<file path="src/rtl/tone_player.sv">
// Square-wave tone player: accepts (half-period, duration) notes and drives a speaker
// output for the requested number of milliseconds, with a live-programmable ms prescaler.
module tone_player #(
    parameter int unsigned PERIOD_W = 12,
    parameter int unsigned DUR_W    = 10
) (
    input  logic                clk,
    input  logic                rst_n,
    input  logic [15:0]         ticks_per_milli,
    input  logic                note_valid,
    input  logic [PERIOD_W-1:0] note_period,
    input  logic [DUR_W-1:0]    note_dur_ms,
    input  logic                stop,
    output logic                note_ready,
    output logic                busy,
    output logic                done,
    output logic                ms_tick,
    output logic                sound
);

    typedef enum logic {
        StIdle,
        StPlay
    } state_e;

    localparam logic [PERIOD_W-1:0] PeriodOne = PERIOD_W'(1);
    localparam logic [DUR_W-1:0]    DurOne    = DUR_W'(1);

    state_e              state_q, state_d;
    logic [PERIOD_W-1:0] period_q, period_d;
    logic [PERIOD_W-1:0] half_q, half_d;
    logic [15:0]         presc_q, presc_d;
    logic [DUR_W-1:0]    remain_q, remain_d;
    logic                sound_q, sound_d;
    logic                done_q, done_d;
    logic                tick_q, tick_d;

    logic [15:0] tick_lim;
    logic        accept;

    always_comb begin
        // A programmed value of 0 behaves as 1 tick per millisecond.
        tick_lim = (ticks_per_milli == 16'd0) ? 16'd0 : ticks_per_milli - 16'd1;
        accept   = (state_q == StIdle) && note_valid && !stop;

        state_d  = state_q;
        period_d = period_q;
        half_d   = half_q;
        presc_d  = presc_q;
        remain_d = remain_q;
        sound_d  = sound_q;
        done_d   = 1'b0;
        tick_d   = 1'b0;

        unique case (state_q)
            StIdle: begin
                sound_d = 1'b0;
                if (accept) begin
                    if (note_dur_ms == '0) begin
                        done_d = 1'b1;
                    end else begin
                        state_d  = StPlay;
                        period_d = note_period;
                        remain_d = note_dur_ms;
                        presc_d  = 16'd0;
                        half_d   = '0;
                        tick_d   = (tick_lim == 16'd0);
                    end
                end
            end
            StPlay: begin
                if (stop || (tick_q && remain_q == DurOne)) begin
                    state_d  = StIdle;
                    done_d   = !stop;
                    sound_d  = 1'b0;
                    period_d = '0;
                    half_d   = '0;
                    presc_d  = 16'd0;
                    remain_d = '0;
                end else begin
                    if (tick_q) begin
                        presc_d  = 16'd0;
                        remain_d = remain_q - DurOne;
                    end else begin
                        presc_d = presc_q + 16'd1;
                    end
                    // tick is registered one cycle ahead so ms_tick is glitch-free yet on time.
                    tick_d = (presc_d >= tick_lim);

                    if (period_q == '0) begin
                        sound_d = 1'b0;
                    end else if (half_q == period_q - PeriodOne) begin
                        sound_d = !sound_q;
                        half_d  = '0;
                    end else begin
                        half_d = half_q + PeriodOne;
                    end
                end
            end
            default: state_d = StIdle;
        endcase
    end

    always_ff @(posedge clk or negedge rst_n) begin
        if (!rst_n) begin
            state_q  <= StIdle;
            period_q <= '0;
            half_q   <= '0;
            presc_q  <= 16'd0;
            remain_q <= '0;
            sound_q  <= 1'b0;
            done_q   <= 1'b0;
            tick_q   <= 1'b0;
        end else begin
            state_q  <= state_d;
            period_q <= period_d;
            half_q   <= half_d;
            presc_q  <= presc_d;
            remain_q <= remain_d;
            sound_q  <= sound_d;
            done_q   <= done_d;
            tick_q   <= tick_d;
        end
    end

    assign busy       = (state_q == StPlay);
    assign note_ready = (state_q == StIdle);
    assign done       = done_q;
    assign ms_tick    = tick_q;
    assign sound      = sound_q;

endmodule

</file>
<file path="config.mk">
export PLATFORM = ihp-sg13g2
export DESIGN_NAME = tone_player
export DESIGN_NICKNAME = d
export VERILOG_FILES = /design/src/rtl/tone_player.sv
export SDC_FILE = /design/constraint.sdc
export NUM_CORES = 1
export LEC_CHECK = 0
export BUFFER_PORTS_ARGS = -buffer_cell sg13g2_buf_1
export CELL_PAD_IN_SITES_DETAIL_PLACEMENT = 1
export CELL_PAD_IN_SITES_GLOBAL_PLACEMENT = 1
export CORE_MARGIN = 20
export CORE_UTILIZATION = 51
export CTS_CLUSTER_SIZE = 4
export DETAILED_ROUTE_END_ITERATION = 8
export GPL_ROUTABILITY_DRIVEN = 1
export PLACE_DENSITY_LB_ADDON = 0.25
export SLEW_MARGIN = 20
export SYNTH_ARGS = -nofsm -noshare
export SYNTH_HDL_FRONTEND = slang
export SYNTH_SLANG_ARGS = --single-unit
</file>
<file path="constraint.sdc">
create_clock -name clk -period 4.38 [get_ports clk]
set_input_delay 0.657 -clock clk [delete_from_list [all_inputs] [get_ports clk]]
set_output_delay 0.657 -clock clk [all_outputs]
set_load 0.02 [all_outputs]
</file>
==> results_dict.tcl, run 1 <==
set metrics [dict create \
    status "finished clean" \
    hp-class "reg2reg" \
    period_needed_ps 2170 \
    post-place-ws_ps 1990 \
    core_area_um2 14200 \
    setup.worst_path.class "in2reg" \
    hold_path_startpoint "remain_q[7]" \
    cp_common_cell "nand3_1" \
    area_growth_pct 3.04 \
    crit_path_top_delay_cell "nand3_1" \
    rrSetupSlack_ps 2290 \
    via_per_inst 6.50 \
    layout-drive-gt1-share 0.0466 \
    cp_max_fo 8 \
    worstSetupStartpoint "ticks_per_milli[1]" \
    first_iter_violations 214 \
    clock-sinks 54 \
    finClkSkew_ps 5.76 \
    p_per_area_nw_per_um2 151 \
    finalSetupViolCount 0 \
    synth_nets 574 \
    ant_nets 0 \
    switchingPower_mw 0.263 \
    cp-end-kind "flip-flop" \
    worstSkewPairLatency_ps 240 \
    ios 47 \
    fp.dieArea_um2 26100 \
    first_pass_iters 4 \
    finalNonFillerCells 579 \
    cts_tree "done" \
    vias 3764 \
    worst_pin_slew_ps 463 \
    cts-root-buf "buf_4" \
    grt_pass1_wl_um 24900 \
    syn_area_um2 7520 \
    n_antenna_cell 0 \
    cts_setup_buffers 0 \
    cts_buffer_depth 2 \
    cp_data_required_time_ps 4490 \
    slew_viol_final 0 \
    power_frac_clock 0.158 \
    grt-ovfl-total 0 \
    dp_hpwl_um 12300 \
    path_cells "buf_1 > nor4_2 > nand3_1 > o21ai_1 > a21oi_1 > mux2_1 > nand2_1 > nand3_1 > a221oi_1" \
    rsz0062_at_grt "no" \
    reg2reg_to "ms_tick" \
    final.setup.tns_ps 0 \
    rows 31 \
    drt_wl_total_um 14900 \
    cts.clk_slew.worst_paths_ps 50 \
    antenna_found_initial 0 \
    synth_area_per_cell_um2 14.1 \
    die_y_um 161 \
    io_buffers 46 \
    p_int_mw 0.904 \
    pwr-share-comb 0.178 \
    grt_pass1_vias 3959 \
    power_mw 1.17 \
    mostFrequentLayoutCell "buf_1" \
    slew_headroom 0.815 \
    drv_cap 0 \
    taps 0 \
    timing.rr.start "presc_q[2]" \
    setup_slack_ps 2210 \
    routedWlPerCell_um 25.8 \
    total_leakage_power_nw 372 \
    gp_congestion 0.497 \
    die_w_um 161 \
    r2r_cells 9 \
    drcViolationCount 0 \
    finalHoldViolCount 0 \
    ys_seq_area_frac 0.352 \
    grt_max_degree 9 \
    worstHoldEndpoint "remain_q[7]" \
    grt_usage 0.0800 \
    min_path_cells 2 \
    final_cell_mix "buf_1, o21ai_1, nor2_1, dfrbpq_1, nand2_1" \
    ys_warn_count 1 \
    slowest_delay_ps 360 \
    fin_hold_ws_ps 305 \
    netlist_instances 532 \
    drv_fanout 0 \
    postCtsResizedCells 0 \
    worstSetupStartpointType "input port" \
    htreeDepth 3 \
    start_util 0.531 \
    switching_share 0.225 \
    peakVddDrop_mv 4.19 \
    synth_cell_type_count 37 \
    finalCritPeriodShare 0.495 \
    crit_arrival_ps 2270 \
    seq_power_share 0.664 \
    yosys_register_bits 54 \
    cts_hold_buf 0 \
    final_net_count 621 \
    clock.fmax_mhz 461 \
    dp_cells 568 \
    numCtsBuffers 9 \
]
## critical path: cells and delay by family
kind / cells / cell delay, ps
compound gates: 3 / 580
buf+inv: 1 / 120
mux: 1 / 130
simple gates: 4 / 780
## cell usage after synthesis
library cell	number	area share
o21ai_1	63	0.076
nand2b_1	8	0.0097
nor4_1	9	0.013
nand4_1	10	0.014
or2_1	7	0.0084
or4_1	5	0.0097
nand3_1	22	0.027
and4_1	2	0.0039
buf_4	5	0.0097
a22oi_1	15	0.022
dfrbpq_1	54	0.35
a21o_1	7	0.012
nor3_2	2	0.0043
inv_1	27	0.020
buf_16	1	0.0060
nor2_1	60	0.058
nand2_1	42	0.041
buf_1	21	0.020
inv_2	1	0.00097
mux2_1	17	0.041
and4_2	1	0.0022
and3_1	6	0.010
and2_1	10	0.012
a21oi_1	23	0.028
buf_8	5	0.016
mux2_2	5	0.013
a221oi_1	8	0.015
buf_2	10	0.012
nand3b_1	4	0.0068
or3_1	2	0.0034
xnor2_1	20	0.039
or2_2	1	0.0014
and2_2	1	0.0014
nor4_2	7	0.020
nor3_1	17	0.021
xor2_1	15	0.029
nor2b_1	19	0.023
## registers in the layout, indices dropped and copies added (netlist names)
register / flops
period_q: 12
presc_q: 16
ms_tick: 1
done: 1
half_q: 12
remain_q: 10
busy: 1
sound: 1
## layout make-up
cell class / count / area (um2)
clock inverters: 2 / 10.9
inverters: 28 / 154
repair buffers: 78 / 566
multi-input cells: 408 / 4240
clock buffers: 9 / 131
fillers: 1004 / 6420
flip-flops and latches: 54 / 2650
## per-stage QoR
stage | instance area (um2) | utilization
4_1_cts | 7750 | 0.547
6_report | 7750 | 0.547
5_1_grt | 7750 | 0.547
2_1_floorplan | 7520 | -
3_5_place_dp | 7610 | 0.537
3_3_place_gp | 7610 | 0.537
## worst max path at each step
stage	slack [ps]	depth (start not counted)	to
after floorplan	2330	12	ms_tick
after global placement	2100	9	ms_tick
after detailed placement	1990	9	ms_tick
after CTS	2240	9	ms_tick
after global routing	2000	9	ms_tick
final	2210	9	ms_tick
## kinds of logic (layout without fill, tap and decap cells)
| family | Yosys count | count (layout) | synth area share |
|---|---|---|---|
| simple gates | 235 | 235 | 0.290 |
| compound gates | 116 | 116 | 0.153 |
| buf+inv | 70 | 117 | 0.0842 |
| flops | 54 | 54 | 0.352 |
| xor+xnor | 35 | 35 | 0.0676 |
| mux | 22 | 22 | 0.0543 |
## routing by layer
layer,GRT usage,up-vias,routed length (um)
Metal1,-,1984,-
Metal2,0.217,1722,8590
Metal3,0.115,58,6090
Metal4,0.000349,0,247
Metal5,0,-,0
## power by group through the flow
stage	registers, mW	clock network (mW)	logic [mW]
after global placement	0.782	0	0.197
final	0.775	0.184	0.208
after CTS	0.775	0.191	0.208
after detailed placement	0.785	0	0.207
after floorplan	0.769	0	0.164
after global routing	0.782	0.207	0.232
Note: power is estimated with default switching activity, not from simulation.
==> inputs of run 2 (changes only) <==
--- a/config.mk
+++ b/config.mk
@@ -9,7 +9,7 @@
 export CELL_PAD_IN_SITES_DETAIL_PLACEMENT = 1
 export CELL_PAD_IN_SITES_GLOBAL_PLACEMENT = 1
 export CORE_MARGIN = 20
-export CORE_UTILIZATION = 51
+export CORE_UTILIZATION = 47
 export CTS_CLUSTER_SIZE = 4
 export DETAILED_ROUTE_END_ITERATION = 8
 export GPL_ROUTABILITY_DRIVEN = 1
==> constraint.sdc (replaced) <==
create_clock -name clk -period 2.2 [get_ports clk]
set_input_delay 0.33 -clock clk [delete_from_list [all_inputs] [get_ports clk]]
set_output_delay 0.33 -clock clk [all_outputs]
set_load 0.02 [all_outputs]
==> run 2 against run 1 <==
- global-route usage shrank 0.58 points
- sequential power up 99%
- sequential share of layout area decreased by 0.064 points
- total power up 99%
- via count increased by 2.4%
- die area up 6.4%
- highest routed layer unchanged
- register-to-register slack got worse by 2000 ps
- combinational power is 98% higher
- first-iteration DRC count is 17% lower
- non-clock buffer count rose by 2
==> results_dict.tcl, run 2 (synthesized netlist as in run 1, its figures left out) <==
set metrics [dict create \
    htreeDepth 3 \
    grt_usage 0.0743 \
    cts_tree "done" \
    reg.largest.list "presc_q x16, half_q x12, period_q x12" \
    first_pass_iters 4 \
    drt_wl_total_um 15200 \
    n_antenna_cell 0 \
    setup.worst_path.class "reg2reg" \
    routedWlPerCell_um 26.1 \
    grt_max_degree 9 \
    mostFrequentLayoutCell "buf_1" \
    slew_viol_final 0 \
    dp_hpwl_um 12300 \
    finalCritPeriodShare 0.874 \
    via_per_inst 6.63 \
    vias 3853 \
    grt_pass1_vias 3981 \
    fin_area_um2 7760 \
    ios 47 \
    cts-root-buf "buf_4" \
    worst_pin_slew_ps 391 \
    cp_max_fo 8 \
    num-fill-cells 1105 \
    drcViolationCount 0 \
    peakVddDrop_mv 5.25 \
    die_y_um 166 \
    drv_fanout 0 \
    finalNonFillerCells 581 \
    largest-register "presc_q" \
    first_iter_violations 177 \
    clock.fmax_mhz 520 \
    slew_headroom 0.844 \
    layout-drive-gt1-share 0.0465 \
    clock-sinks 54 \
    postCtsResizedCells 0 \
    cts_setup_buffers 0 \
    final_cell_mix "buf_1, o21ai_1, nor2_1, dfrbpq_1, nand2_1" \
    setup_slack_ps 277 \
    final_net_count 623 \
    worstSkewPairLatency_ps 240 \
    fin_hold_ws_ps 268 \
    finClkSkew_ps 9.39 \
    cts_hold_buf 0 \
    taps 0 \
    placed_cell_area_um2 7620 \
    total_leakage_power_nw 437 \
    cts_buffer_depth 2 \
    p_per_area_nw_per_um2 299 \
    start_util 0.493 \
    fp.dieArea_um2 27700 \
    cp-end-kind "flip-flop" \
    grt_pass1_wl_um 24800 \
    hp-class "in2reg" \
    finalHoldViolCount 0 \
    finalSetupViolCount 0 \
    core_area_um2 15300 \
    drv_cap 0 \
    crit_arrival_ps 2040 \
    die_w_um 166 \
    cp_data_required_time_ps 2310 \
    io_buffers 46 \
    status "finished clean" \
    worstSetupStartpointType "flip-flop" \
    grt-ovfl-total 0 \
    antenna_found_initial 0 \
    ant_nets 0 \
    gp_congestion 0.518 \
    final.setup.tns_ps 0 \
    numCtsBuffers 9 \
    period_needed_ps 1920 \
    post-place-ws_ps 233 \
    rsz0062_at_grt "no" \
    dp_cells 570 \
    largest_reg_flops 16 \
    rows 32 \
    area_growth_pct 3.23 \
    cts.clk_slew.worst_paths_ps 60 \
]
[run 2: where the power goes]
| group | total [mW] | internal, mW | switching (mW) |
|---|---|---|---|
| clock network | 0.365 | 0.154 | 0.211 |
| logic | 0.412 | 0.179 | 0.233 |
| registers | 1.54 | 1.47 | 0.0779 |
[run 2: layer usage]
layer	routed length (um)	track usage	vias up
Metal1	-	-	1980
Metal2	8260	0.195	1791
Metal3	6400	0.111	82
Metal4	535	0.000809	0
Metal5	0	0	-
[run 2: worst max-delay path, stage by stage, from the launching register on]
cell,delay (ps)
dfrbpq_1,230
or4_1,290
nor3_1,180
nand2b_1,120
nor4_1,150
xnor2_1,130
nand3_1,160
o21ai_1,140
and2_1,150
buf_1,180
nor2_1,70
[run 2: stage by stage]
step / power (mW) / util
3_5_place_dp: 1.97 / 0.499
3_3_place_gp: 1.95 / 0.499
2_1_floorplan: 1.86 / -
4_1_cts: 2.33 / 0.508
5_1_grt: 2.43 / 0.508
6_report: 2.32 / 0.508
[run 2: area by class of cell]
| type | instances | area [um2] | share of cell area |
|---|---|---|---|
| repair buffers | 80 | 581 | 0.0748 |
| inverters | 28 | 154 | 0.0199 |
| clock buffers | 9 | 131 | 0.0168 |
| clock inverters | 2 | 10.9 | 0.00140 |
| multi-input cells | 408 | 4240 | 0.546 |
| flip-flops and latches | 54 | 2650 | 0.341 |
[run 2: final timing paths]
check                              end  cells after the start            from  slack, ps
max in group asynchronous  period_q[5]                      3           rst_n       1220
min                        period_q[2]                      3  note_period[2]        270
min reg2reg                remain_q[7]                      2     remain_q[7]        300
max reg2reg                 half_q[11]                     10     period_q[1]        280
max                         half_q[11]                     10     period_q[1]        280
min in group asynchronous   presc_q[6]                      1           rst_n        420
==> inputs of run 3 (changes only) <==
==> constraint.sdc (replaced) <==
create_clock -name clk -period 2.2 [get_ports clk]
set_input_delay 0.44 -clock clk [delete_from_list [all_inputs] [get_ports clk]]
set_output_delay 0.44 -clock clk [all_outputs]
set_load 0.02 [all_outputs]
==> run 3 against run 2 <==
- clock skew decreased by 4.3 ps
- first-iteration DRC count increased by 11%
- global-route usage increased by 0.26 points
- critical path depth unchanged
- setup slack got worse by 2.3 ps
- sequential share of layout area decreased by 0.14 points
- sequential power about the same
- combinational power increased by 2%
- hold slack improved by 37 ps
- critical endpoint is now half_q[5]
- largest cell class unchanged
- largest power group unchanged
- highest routed layer unchanged
==> results_dict.tcl, run 3 (synthesized netlist as in run 1, its figures left out) <==
set metrics [dict create \
    status "finished clean" \
    routedWlPerCell_um 27.0 \
    htreeDepth 3 \
    die_w_um 166 \
    clock.fmax_mhz 519 \
    slew_viol_final 0 \
    rsz0062_at_grt "no" \
    taps 0 \
    slew_headroom 0.885 \
    grt_max_degree 9 \
    cp_max_fo 8 \
    via_per_inst 6.52 \
    numCtsBuffers 9 \
    fin_area_um2 7800 \
    p_per_area_nw_per_um2 298 \
    first_pass_iters 4 \
    vias 3814 \
    finalSetupViolCount 0 \
    peakVddDrop_mv 4.39 \
    drcViolationCount 0 \
    cp-end-kind "flip-flop" \
    mostFrequentLayoutCell "buf_1" \
    crit_arrival_ps 2040 \
    finalCritPeriodShare 0.875 \
    clock-sinks 54 \
    ios 47 \
    hp-class "reg2reg" \
    final_net_count 627 \
    io_buffers 46 \
    final.setup.tns_ps 0 \
    largest_reg_flops 16 \
    area_growth_pct 3.67 \
    ant_nets 0 \
    first_iter_violations 196 \
    worstSetupStartpointType "flip-flop" \
    fp.dieArea_um2 27700 \
    largest-register "presc_q" \
    placed_cell_area_um2 7650 \
    cts_hold_buf 0 \
    rows 32 \
    cts_buffer_depth 2 \
    setup.worst_path.class "reg2reg" \
    cp_data_required_time_ps 2310 \
    n_antenna_cell 0 \
    dp_hpwl_um 12900 \
    drt_wl_total_um 15800 \
    die_y_um 166 \
    start_util 0.493 \
    final_cell_mix "buf_1, o21ai_1, nor2_1, dfrbpq_1, nand2_1" \
    grt_usage 0.0769 \
    grt-ovfl-total 0 \
    period_needed_ps 1930 \
    grt_pass1_wl_um 25500 \
    worst_pin_slew_ps 288 \
    antenna_found_initial 0 \
    postCtsResizedCells 0 \
    layout-drive-gt1-share 0.0496 \
    reg.largest.list "presc_q x16, half_q x12, period_q x12" \
    drv_fanout 0 \
    finalHoldViolCount 0 \
    finClkSkew_ps 5.12 \
    cts-root-buf "buf_4" \
    grt_pass1_vias 3950 \
    gp_congestion 0.523 \
    total_leakage_power_nw 430 \
    core_area_um2 15300 \
    cts.clk_slew.worst_paths_ps 50 \
    drv_cap 0 \
    cts_setup_buffers 0 \
    worstSkewPairLatency_ps 230 \
    cts_tree "done" \
]
## run 3: cell count changes in the layout (fill, tap and decap cells not counted), sizes merged
cell / previous run / this run
buf: 89 / 93
## run 3: worst paths after layout
| check | from | endpoint | slack (ps) | cells after the start |
|---|---|---|---|---|
| max | period_q[1] | half_q[5] | 270 | 10 |
| min | remain_q[9] | remain_q[9] | 300 | 2 |
| max reg2reg | period_q[1] | half_q[5] | 270 | 10 |
| min reg2reg | remain_q[9] | remain_q[9] | 300 | 2 |
| max in group asynchronous | rst_n | period_q[1] | 1180 | 3 |
| min in group asynchronous | rst_n | presc_q[4] | 540 | 1 |
## run 3: layout make-up
| cell class | instances | area [um2] |
|---|---|---|
| multi-input combinational | 408 | 4240 |
| clock buffer | 9 | 131 |
| sequential | 54 | 2650 |
| timing repair buffer | 84 | 613 |
| clock inverter | 2 | 10.9 |
| inverter | 28 | 154 |
| fill | 1130 | 7470 |
## run 3: stage by stage
| step | util | power, mW | hold WS [ps] | instances | worst slack [ps] |
|---|---|---|---|---|---|
| floorplan | - | 1.86 | 271 | 532 | 367 |
| global placement | 0.501 | 1.95 | 289 | 574 | 220 |
| detailed placement | 0.501 | 1.98 | 296 | 574 | 144 |
| CTS | 0.511 | 2.34 | 311 | 585 | 280 |
| global route | 0.511 | 2.43 | 343 | 585 | 122 |
| finish | 0.511 | 2.32 | 304 | 585 | 274 |
## run 3: per-layer routing
layer	track usage	up-vias	routed length, um
Metal1	-	1983	-
Metal2	0.215	1766	8970
Metal3	0.106	65	6360
Metal4	0	0	458
Metal5	0	-	0
## run 3: power by group
part           total (mW)  internal [mW]  switching, mW
Sequential           1.54           1.47         0.0770
Combinational       0.419          0.181          0.238
Clock               0.363          0.154          0.208
## run 3: critical path, stage by stage, from the launching register on
cell and delay, ps:
dfrbpq_1 240, or4_1 300, nor3_1 170, nand2b_1 110
nor4_1 160, xnor2_1 150, nand3_1 140, o21ai_1 120
and2_1 160, buf_1 190, nor2_1 80
